===== src/rtl/regfile_pkg.sv =====
// Shared types and defaults for the riscv32i multi-port register file.
// Consumers: regfile_mp, regfile_scoreboard, decode and hazard units.
package regfile_pkg;

  localparam int RF_XLEN  = 32;
  localparam int RF_NREGS = 32;

  typedef enum logic {RF_CLEAR, RF_READY} rf_state_e;

  function automatic int rf_aw(input int nregs);
    return $clog2(nregs);
  endfunction

endpackage


===== src/rtl/regfile_scoreboard.sv =====
// Per-register pending-write scoreboard: an issue sets a bit, a writeback clears it.
// When both target the same register in one cycle, the set wins. Bit 0 is always 0.
module regfile_scoreboard
  import regfile_pkg::*;
#(
  parameter int  NREGS = RF_NREGS,
  localparam int AW    = rf_aw(NREGS)
) (
  input  logic             clk,
  input  logic             rst,
  input  logic             set_en,
  input  logic [AW-1:0]    set_addr,
  input  logic             clr_en,
  input  logic [AW-1:0]    clr_addr,
  output logic [NREGS-1:0] busy_vec
);

  logic [NREGS-1:0] busy_q;
  logic [NREGS-1:0] busy_d;

  // NOTE: every variable assigned in always_comb gets a default first, so no latch is inferred.
  always_comb begin
    busy_d = busy_q;
    if (clr_en) busy_d[clr_addr] = 1'b0;
    if (set_en) busy_d[set_addr] = 1'b1;
    busy_d[0] = 1'b0;
  end

  // NOTE: sequential state uses non-blocking assignments only.
  always_ff @(posedge clk or posedge rst) begin
    if (rst) busy_q <= '0;
    else     busy_q <= busy_d;
  end

  assign busy_vec = busy_q;

endmodule


===== src/rtl/regfile_mp.sv =====
// Multi-read-port integer register file with registered reads, a post-reset clear
// sequencer and a pending-write scoreboard. Define REGFILE_BYPASS_EN for write-through forwarding.
module regfile_mp
  import regfile_pkg::*;
#(
  parameter int  XLEN  = RF_XLEN,
  parameter int  NREGS = RF_NREGS,
  parameter int  NRD   = 2,
  localparam int AW    = rf_aw(NREGS)
) (
  input  logic                      clk,
  input  logic                      rst,
  output logic                      ready,
  input  logic                      we,
  input  logic [AW-1:0]             wa,
  input  logic [XLEN-1:0]           wd,
  input  logic [NRD-1:0][AW-1:0]    ra,
  output logic [NRD-1:0][XLEN-1:0]  rd,
  output logic [NRD-1:0]            rbusy,
  input  logic                      iss_valid,
  input  logic [AW-1:0]             iss_addr,
  output logic [NREGS-1:0]          busy_vec
);

  rf_state_e              state;
  logic [AW-1:0]          clr_idx;
  logic [XLEN-1:0]        mem [NREGS];
  logic                   is_ready;
  logic                   wr_en;
  logic                   iss_en;
  logic [NRD-1:0][XLEN-1:0] rd_d;
  logic [NRD-1:0]         rbusy_d;

  assign is_ready = (state == RF_READY);
  assign wr_en    = is_ready && we && (wa != '0);
  assign iss_en   = is_ready && iss_valid && (iss_addr != '0);

  always_ff @(posedge clk or posedge rst) begin
    if (rst) begin
      state   <= RF_CLEAR;
      clr_idx <= '0;
      ready   <= 1'b0;
    end else if (state == RF_CLEAR) begin
      clr_idx <= clr_idx + 1'b1;
      if (clr_idx == AW'(NREGS - 1)) begin
        state <= RF_READY;
        ready <= 1'b1;
      end
    end
  end

  // NOTE: the storage array has no reset; the clear sequencer zeroes it after every reset.
  always_ff @(posedge clk) begin
    if (state == RF_CLEAR) mem[clr_idx] <= '0;
    else if (wr_en)        mem[wa]      <= wd;
  end

  regfile_scoreboard #(.NREGS(NREGS)) u_scoreboard (
    .clk      (clk),
    .rst      (rst),
    .set_en   (iss_en),
    .set_addr (iss_addr),
    .clr_en   (wr_en),
    .clr_addr (wa),
    .busy_vec (busy_vec)
  );

  // Read ports sample pre-write storage and pre-update scoreboard state.
  always_comb begin
    rd_d    = '0;
    rbusy_d = '0;
    for (int i = 0; i < NRD; i++) begin
      rd_d[i]    = (ra[i] == '0) ? '0 : mem[ra[i]];
      rbusy_d[i] = busy_vec[ra[i]];
`ifdef REGFILE_BYPASS_EN
      if (wr_en && (wa == ra[i])) begin
        rd_d[i]    = wd;
        rbusy_d[i] = 1'b0;
      end
`endif
    end
  end

  always_ff @(posedge clk or posedge rst) begin
    if (rst) begin
      rd    <= '0;
      rbusy <= '0;
    end else if (is_ready) begin
      rd    <= rd_d;
      rbusy <= rbusy_d;
    end else begin
      rd    <= '0;
      rbusy <= '0;
    end
  end

endmodule

===== config.mk =====
export PLATFORM = asap7
export DESIGN_NAME = regfile_mp
export DESIGN_NICKNAME = d
export VERILOG_FILES = /design/src/rtl/regfile_pkg.sv /design/src/rtl/regfile_scoreboard.sv /design/src/rtl/regfile_mp.sv
export SDC_FILE = /design/constraint.sdc
export NUM_CORES = 1
export LEC_CHECK = 0
export ABC_CLOCK_PERIOD_IN_PS = 405
export BUFFER_PORTS_ARGS = -buffer_cell BUFx2_ASAP7_75t_R
export CORE_UTILIZATION = 45
export CORNER = TC
export CTS_CLUSTER_DIAMETER = 5
export DETAILED_ROUTE_END_ITERATION = 16
export GPL_TIMING_DRIVEN = 0
export HOLD_SLACK_MARGIN = 5.0
export SLEW_MARGIN = 25
export SYNTH_ARGS = -nofsm -noshare
export SYNTH_HDL_FRONTEND = slang
export SYNTH_SLANG_ARGS = --single-unit

===== constraint.sdc =====
# times in ps, capacitances in fF
create_clock -name clk -period 405 [get_ports clk]
set_input_delay 40.5 -clock clk [delete_from_list [all_inputs] [get_ports clk]]
set_output_delay 40.5 -clock clk [all_outputs]
set_load 1 [all_outputs]

==> run metrics, run 1 <==
worst hold path class input port to flop; P per Cell Area 12,600 nW/µm²; reg2reg end mem[3][30]; M3 WL post-DR 16.15 mm; hold path startpoint ra[4]; Site Rows 166; Least-Margin Pin Slew 153.4 ps; detail-routed via count per cell 9.140; Hold Path Sink rd[19]; Initial Util a little under half; setup ws final 8.250 ps; Startpoint Class flop; Pint 10.02 mW; vias in the first global route 63,955; GRT Overall Usage 19.08%; placer congestion estimate 0.6907; layout cell share with drive strength beyond 1 47.00%; Slew Limit Fails 0; post-synth top area share 32.90%; Worst Hold Depth 5; Register-to-Register Path Depth 8; CTS H-tree lvls 4; run status finished clean; Total Wirelength 36.44 mm; HPWL Detailed roughly 28 mm; crit path time final just under 400 ps; Main synth FF type DFFHQNx1; die height roughly 47 µm; Filler Cells Inserted roughly 10,000; area leader, netlist DFFHQNx1; Tcrit/Tclk final slightly below 100%; Setup-failing EPs final 0; Die X-Extent 46.91 µm; post-synth cell types 39; CP max FO 10; Net Sw Frac roughly a quarter; pre-CTS WS -64.17 ps; area of the mapped netlist between 900 and 1000 µm²; full die area 2201 µm²; Routed Antenna Nets 0; routed len/inst 4.323 µm; Peak Freq ~2500 MHz; I/O Buffers 146; Slew headroom 52.07%; largest cells by area after synthesis DFFHQNx1 (33%), OA21x2 (13%), NAND2x1 (12%); Clock Tree Root BUFx16f; sequential area share after synthesis 37.24%; Worst Path Required 503 ps; Area Overhead vs Synth 15.73%; Reg2Reg Setup Slack 8 ps; I/O Pins between 150 and 200; final-report hold violation count 0; WP data arrival 495 ps; deepest clock path buffer count 3; Starting DRT DRC Count 2,026; wl on M2 ~13 mm; synth cell count leaders NAND2x1 (1,239), OA21x2 (1,130), DFFHQNx1 (1,024); Yosys warning count 1; CTS tree built; R2R Path Start is_ready; number of synthesized register bits 1,128; count leader, synth NAND2x1; LEAKAGE about 1000 nW; vias a little under 80,000; Critical Path End Type flop; global route total overflow 0; share of the core filled with cells 52.23%; ant diodes 0; drt drc 0; Peak supply drop between 6000 and 7000 µV; max cap viols 0; Core Region 2011 µm²; crit path kind flop to flop; Avg Inst Size Synth 0.1246 µm²; Syn Inst Count 7,285; Post-layout nets 7,926; Worst Skew 15.40 ps; Reg power frac 30.7%; combinational fraction of design power around 16%; worst-skew pair later-pin latency 121 ps; largest net degree at the start of global routing 40; post-synthesis async set-or-reset flop share a little under a tenth; clk sinks 1,128; M4 Routed Length 5.671 mm; Hold WS 22.08 ps; P_sw about 3.2 mW; first-pass GRT wire length 47.90 mm; clk slew on worst S/H paths 12 ps; cts bufs inserted between 150 and 200; RSZ-0062 raised after global routing no; Clk pwr share a little over half; drt first pass iters 5
==> worst max-delay path by stage <==
stage / cells past startpoint / from / end
after floorplan: 9 / is_ready / mem[17][18]
after global placement: 2 / rst / rd[2]
after detailed placement: 9 / ra[5] / rd[32]
after CTS: 8 / is_ready / mem[31][3]
after global routing: 8 / is_ready / mem[19][3]
final: 8 / is_ready / mem[3][30]
==> sequential cells by signal (all words and copies together) (netlist names) <==
register	flops
mem	1024
rd	64
u_scoreboard.busy_vec	31
clr_idx	5
rbusy	2
is_ready	1
ready	1
==> per-stage QoR <==
| step | TNS (ps) | area [µm²] | power (mW) | instances |
|---|---|---|---|---|
| floorplan | 0 | 912.1 | 5.710 | 7388 |
| global placement | -7840 | 934.9 | 6.159 | 7950 |
| detailed placement | -4359 | 936.0 | 6.173 | 7953 |
| CTS | 0 | 1050 | 13.19 | 8425 |
| global route | 0 | 1050 | 13.43 | 8429 |
| finish | 0 | 1050 | 13.23 | 8429 |
==> timing repair <==
item / CTS / global route
resized for setup: 3 / 2
setup endpoints to repair: 293 / 129
hold buffers: 159 / 0
hold endpoints to repair: 557 / 0
setup buffers: 0 / 4
==> final cells by class <==
class                           count  area (µm²)  share of cell area [%]
Tap cell                          416       12.13                   1.155
Multi-Input combinational cell   5197       499.9                   47.59
Buffer                            723       59.43                   5.658
Sequential cell                  1128       338.0                   32.18
Inverter                          235       10.34                  0.9841
Tie cell                          105       4.593                  0.4372
Timing Repair Buffer              312       23.66                   2.253
Clock buffer                      238       90.61                   8.627
Clock inverter                     75       11.74                   1.117
==> critical path: stages, from the launching register on <==
cell and delay [ps]:
DFFASRHQNx1 73, BUFx2 45, OR3x1 46, OA22x2 40, OR2x2 28, BUFx3 29, BUFx2 48, NAND2x1 22
OA21x2 24
==> per-layer routing <==
layer	GRT usage, %	up-vias	part of all wire (%)
M2	42.19	42963	34
M1	-	25943	-
M3	35.80	7130	44
M7	0.3699	-	0.24
M6	0.5511	12	0.43
M5	6.437	65	5.1
M4	9.113	924	16
==> logic make-up after synthesis <==
family,count (synthesis),share of synthesized area (%)
compound gates,2697,30.86
simple gates,2496,24.14
flops,1128,37.24
buf+inv,958,7.679
xor+xnor,4,0.07068
other cells,2,0.009638
==> layout by cell type (no fill, tap or decap), types with 3 or more instances in the layout <==
cell type and instances:
BUFx10 24, AOI21x1 24, INVx3 21, AO221x1 119, OA21x2 1130, DFFASRHQNx1 104, OR4x1 25, BUFx12f 9
BUFx24 191, BUFx2 887, OAI22x1 65, AO22x1 60, INVx8 13, XNOR2x2 4, DFFHQNx1 1024, AO32x1 135
BUFx6f 34, BUFx16f 3, TIEHIx1 104, OR5x1 7, INVx5 18, NAND2x1 1239, AND3x1 13, BUFx4f 47
OA211x2 250, CKINVDCx6p67 5, AOI22x1 3, AO21x1 867, OAI21x1 29, CKINVDCx5p33 7, BUFx3 77, OR3x1 143
INVx6 5, OR2x2 310, NOR2x1 46, AND2x2 708, AOI221x1 3, INVx1 233
==> power groups by stage <==
stage	clock [mW]	combinational (mW)	sequential [mW]
2_1_floorplan	0	1.62	4.09
3_3_place_gp	0	2.02	4.14
3_5_place_dp	0	2.03	4.14
4_1_cts	7.05	2.07	4.06
5_1_grt	7.19	2.16	4.08
6_report	7.06	2.11	4.07
No activity file was read; power rests on OpenSTA's default activity.
==> run 2: changes to the inputs <==
--- a/config.mk
+++ b/config.mk
@@ -13,6 +13,7 @@
 export DETAILED_ROUTE_END_ITERATION = 16
 export GPL_TIMING_DRIVEN = 0
 export HOLD_SLACK_MARGIN = 5.0
+export PLACE_DENSITY_LB_ADDON = 0.3
 export SLEW_MARGIN = 25
 export SYNTH_ARGS = -nofsm -noshare
 export SYNTH_HDL_FRONTEND = slang
==> run 2 against run 1 <==
Net effect: power down 4.4%; setup slack improved by 3.9 ps; core utilization decreased by 0.52 points; count of clock-buffer cells in the layout decreased by 28.
==> run metrics, run 2 (synthesis results as in run 1) <==
run status finished clean; CTS H-tree lvls 4 (unchanged); ant diodes 0 (unchanged); detail-routed via count per cell 9.283 (+1.6%); largest net degree at the start of global routing 44 (+10%); Clock Tree Root BUFx16f; cts bufs inserted 157 (-6.5%); Reg power frac 32.1% (+1.4 points); Critical Path End Type flop; Peak Freq 2546 MHz (+1.0%); I/O Buffers 146 (unchanged); worst-skew pair later-pin latency 120 ps (about the same); max reg flops 1,024 (unchanged); final-report hold violation count 0 (unchanged); full die area 2201 µm² (unchanged); crit path time final 392.8 ps (-3.945 ps); Routed Antenna Nets 0 (unchanged); Clk pwr share 51.3% (-2.0 points); Final Non-Filler Cells 8,386 (-0.51%); die height 46.91 µm (unchanged); R2R Path Start is_ready; I/O Pins 155 (unchanged); Startpoint Class flop; deepest clock path buffer count 3 (unchanged); global route total overflow 0 (unchanged); clk sinks 1,128 (unchanged); vias 77,849 (+1.1%); clk slew on worst S/H paths 13 ps (about the same); layout cell share with drive strength beyond 1 46.68% (-0.32 points); combinational fraction of design power 16.6% (+0.7 points); Worst Path Required 499 ps (-4 ps); CP max FO 10 (unchanged); Core Region 2011 µm² (unchanged); worst hold path class input port to flop; P per Cell Area 12,160 nW/µm² (-3.5%); Initial Util 45.13% (unchanged); Pint 9.483 mW (-5.4%); setup ws final 12.19 ps (+3.945 ps); pre-CTS WS -45.07 ps (+19.10 ps); Slew Limit Fails 0 (unchanged); drt drc 0 (unchanged); Die X-Extent 46.91 µm (unchanged); crit path kind flop to flop; LEAKAGE 986.6 nW (-1.7%); routed len/inst 4.160 µm (-3.8%); Area Overhead vs Synth 14.58%; Setup-failing EPs final 0 (unchanged); HPWL Detailed 26.57 mm (-4.9%); GRT Overall Usage 18.20% (-0.88 points); drt first pass iters 6 (+1); Slew headroom 54.42% (+2.3 points); Post-layout nets 7,898 (-0.35%); Critical path origin is_ready; Worst Skew 17.13 ps (+1.731 ps); Peak supply drop 5487 µV (-8.8%); Site Rows 166 (unchanged); RSZ-0062 raised after global routing no; hold path startpoint wd[0]; CTS tree built; Hold WS 14.06 ps (-8.025 ps); Total Wirelength 34.88 mm (-4.3%); placer congestion estimate 0.7066 (+2.3%); commonest cells after routing, fill and taps aside NAND2x1 (1,239), OA21x2 (1,130), DFFHQNx1 (1,024); Least-Margin Pin Slew 145.9 ps (-7.510 ps); P_sw 3.162 mW (-1.5%); Largest Register mem; dpl cells 7,952 (-0.013%); commonest non-fill, non-tap cell in the layout NAND2x1; max cap viols 0 (unchanged); Starting DRT DRC Count 1,975 (-2.5%); WP data arrival 487 ps (-8 ps); first-pass GRT wire length 46.28 mm (-3.4%); vias in the first global route 64,989 (+1.6%); Tcrit/Tclk final 96.99% (-0.97 points); Filler Cells Inserted 10,023 (-4.2%); Net Sw Frac 25.01% (+0.74 points)
[run 2: metrics by stage]
stage | setup TNS (ps) | area, µm² | power (mW) | util [%]
after floorplan | 0 | 912.1 | 5.710 | -
final | 0 | 1040 | 12.65 | 51.71
after CTS | 0 | 1040 | 12.56 | 51.70
after detailed placement | -2795 | 935.8 | 6.150 | 46.53
after global placement | -5091 | 934.9 | 6.131 | 46.48
after global routing | 0 | 1040 | 12.81 | 51.71
[run 2: repair_timing]
item / in CTS / in global routing
setup endpoints to repair: 280 / 10
setup buffers: 0 / 1
gates resized for setup: 3 / 0
hold buffers: 146 / 0
endpoints found under the hold margin: 320 / 0
[run 2: path summary, 6_finish.rpt]
path	slack (ps)	depth (start not counted)	endpoint
setup / recovery	12	8	mem[31][18]
hold / removal	14	5	mem[1][0]
setup reg to reg	12	8	mem[31][18]
hold reg to reg	59	1	mem[0][30]
max in group asynchronous	196	9	rd[6]
min in group asynchronous	29	7	clr_idx[2]
[run 2: layout make-up]
cell class                      count  area, µm²  area share (%)
Clock buffer                      210      80.64           7.755
Tie cell                          105      4.593          0.4416
Buffer                            723      59.43           5.715
Multi-Input combinational cell   5197      499.8           48.06
Timing Repair Buffer              295      22.25           2.139
Sequential cell                  1128      338.0           32.50
Clock inverter                     77      12.70           1.221
Inverter                          235      10.34          0.9940
Tap cell                          416      12.13           1.166
[run 2: power groups by stage]
stage	registers (mW)	logic [mW]	clock network, mW
2_1_floorplan	4.09	1.62	0
3_5_place_dp	4.14	2.01	0
5_1_grt	4.08	2.14	6.59
3_3_place_gp	4.14	1.99	0
4_1_cts	4.06	2.05	6.45
6_report	4.07	2.10	6.48
[run 2: layer usage]
metal / up-vias / track usage, % / wire length [µm]
M1: 25872 / - / -
M6: 29 / 0.3049 / 150
M7: - / 0.5298 / 120
M2: 42426 / 39.96 / 11100
M3: 8219 / 33.40 / 15040
M5: 105 / 6.480 / 1956
M4: 1198 / 9.636 / 6517
[run 2: worst max-delay path: stages (launching register included)]
cell	delay (ps)
DFFASRHQNx1	67
INVx2	27
BUFx3	40
AO31x2	31
AO22x1	44
OR2x2	33
BUFx3	31
BUFx2	45
OA21x2	31
==> run 3: changes to the inputs <==
--- a/config.mk
+++ b/config.mk
@@ -14,6 +14,7 @@
 export GPL_TIMING_DRIVEN = 0
 export HOLD_SLACK_MARGIN = 5.0
 export PLACE_DENSITY_LB_ADDON = 0.3
+export RECOVER_POWER = 100
 export SLEW_MARGIN = 25
 export SYNTH_ARGS = -nofsm -noshare
 export SYNTH_HDL_FRONTEND = slang
==> run 3 against run 2 <==
Net effect: core utilization decreased by 0.20 points; register-to-register slack worse by 11 ps; design area fell by 0.39%; die area is the same; critical path depth is 2 higher; via count is essentially flat; worst hold slack improved by 1.7 ps; wire length hardly changed; first-iteration DRC count down 5.5%; sequential power about the same; cell count unchanged; global-route usage unchanged; largest cell class unchanged.
==> run metrics, run 3 (synthesis results as in run 1) <==
Final Power 12.64 mW (about the same); pre-CTS WS -45.07 ps (unchanged); Starting DRT DRC Count 1,866 (-5.5%); clk slew on worst S/H paths 12 ps (about the same); vias in the first global route 64,989 (unchanged); Routed Antenna Nets 0 (unchanged); CP max FO 10 (unchanged); HPWL Detailed 26.57 mm (unchanged); die height 46.91 µm (unchanged); I/O Pins 155 (unchanged); run status finished clean; RSZ-0062 raised after global routing no; Startpoint Class flop; Peak Freq 2478 MHz (-2.7%); Site Rows 166 (unchanged); layout cell share with drive strength beyond 1 46.65% (about the same); full die area 2201 µm² (unchanged); P_sw 3.159 mW (about the same); final-report hold violation count 0 (unchanged); Core Region 2011 µm² (unchanged); Die X-Extent 46.91 µm (unchanged); Reg power frac 32.2% (about the same); P per Cell Area 12,200 nW/µm² (+0.34%); commonest cells after routing, fill and taps aside NAND2x1 (1,239), OA21x2 (1,130), DFFHQNx1 (1,024); Clk pwr share 51.3% (about the same); Setup-failing EPs final 0 (unchanged); largest net degree at the start of global routing 44 (unchanged); WP data arrival 508 ps (+21 ps); max cap viols 0 (unchanged); LEAKAGE 972.7 nW (-1.4%); drt drc 0 (unchanged); Tcrit/Tclk final 99.63% (+2.6 points); Critical Path End Type flop; placer congestion estimate 0.7066 (unchanged); Net Sw Frac 25.00% (about the same); Post-layout nets 7,898 (unchanged); combinational fraction of design power 16.6% (about the same); Pint 9.479 mW (about the same); drt first pass iters 5 (-1); GRT Overall Usage 18.20% (unchanged); crit path kind flop to flop; Slew Limit Fails 0 (unchanged); Largest Register mem; cts bufs inserted 157 (unchanged); routed len/inst 4.159 µm (about the same); crit path time final 403.5 ps (+10.70 ps); first-pass GRT wire length 46.28 mm (unchanged); detail-routed via count per cell 9.277 (about the same); max reg flops 1,024 (unchanged); Total Wirelength 34.87 mm (about the same); commonest non-fill, non-tap cell in the layout NAND2x1; Peak supply drop 5522 µV (+0.62%); Initial Util 45.13% (unchanged); Area Overhead vs Synth 14.13%; worst-skew pair later-pin latency 119 ps (-2 ps); Clock Tree Root BUFx16f; Worst Skew 14.67 ps (-2.457 ps); vias 77,797 (-0.067%); worst hold path class input port to flop; Slew headroom 23.64% (-31 points); global route total overflow 0 (unchanged); ant diodes 0 (unchanged); I/O Buffers 146 (unchanged); Worst Path Required 510 ps (+10 ps); clk sinks 1,128 (unchanged); Least-Margin Pin Slew 244.4 ps (+98.50 ps); deepest clock path buffer count 3 (unchanged); CTS H-tree lvls 4 (unchanged); setup ws final 1.491 ps (-10.70 ps); CTS tree built
-- run 3: cell count changes in the layout (fill, tap and decap cells not counted), moves of 2 or more --
| cell | delta |
|---|---|
| BUFx6f | -23 |
| BUFx4f | -16 |
| BUFx24 | -2 |
| BUFx2 | +83 |
| BUFx3 | -40 |
| BUFx12f | -2 |
-- run 3: path summary, 6_finish.rpt --
path,to,depth (start not counted),startpoint,slack (ps)
max,mem[12][25],10,is_ready,1
min,mem[1][2],5,wd[2],16
max reg2reg,mem[12][25],10,is_ready,1
min reg2reg,mem[0][13],1,mem[0][13],59
max in group asynchronous,rd[6],9,rst,89
min in group asynchronous,clr_idx[2],7,rst,29
-- run 3: critical path: stages, from the launching register on --
cell         delay, ps
DFFASRHQNx1         67
BUFx2               31
NOR2x1              14
NAND3x1             14
AND2x2              29
BUFx2               40
OR3x1               37
BUFx2               44
BUFx2               57
NAND2x1             22
OA21x2              24
-- run 3: repair_timing --
action / CTS / global route
setup buffers: 0 / 1
resized for setup: 3 / 0
endpoints found under the setup margin: 280 / 10
hold buffers: 146 / 0
pin swaps: 0 / 0
hold endpoints to repair: 320 / 0
gates cloned: 0 / 0
-- run 3: final cells by class --
type / count / area (µm²)
Clock inverter: 77 / 12.70
Inverter: 235 / 10.34
Multi-Input combinational cell: 5197 / 499.8
Fill cell: 10087 / 975.4
Buffer: 723 / 56.10
Tie cell: 105 / 4.593
Sequential cell: 1128 / 338.0
Timing Repair Buffer: 295 / 21.51
Tap cell: 416 / 12.13
Clock buffer: 210 / 80.64
-- run 3: stage by stage --
step	std cells	hold WS, ps	TNS [ps]	area (µm²)	utilization, %
2_1_floorplan	7388	50.58	0	912.1	-
3_3_place_gp	7950	58.25	-5091	934.9	46.48
3_5_place_dp	7952	55.24	-2795	935.8	46.53
4_1_cts	8385	5.279	0	1040	51.70
5_1_grt	8386	12.18	0	1036	51.50
6_report	8386	15.78	0	1036	51.50
-- run 3: metal layers --
layer	share of wire [%]	wire length, µm	GRT usage (%)	vias up
M2	32	11110	39.96	42435
M1	-	-	-	25872
M3	43	15040	33.40	8225
M6	0.42	148	0.3049	26
M7	0.37	130	0.5298	-
M4	19	6508	9.636	1144
M5	5.6	1939	6.480	95
-- run 3: power groups by stage --
stage / Combinational (mW) / Sequential, mW / Clock [mW]
4_1_cts: 2.05 / 4.06 / 6.45
2_1_floorplan: 1.62 / 4.09 / 0
5_1_grt: 2.13 / 4.08 / 6.59
6_report: 2.09 / 4.07 / 6.48
3_3_place_gp: 1.99 / 4.14 / 0
3_5_place_dp: 2.01 / 4.14 / 0
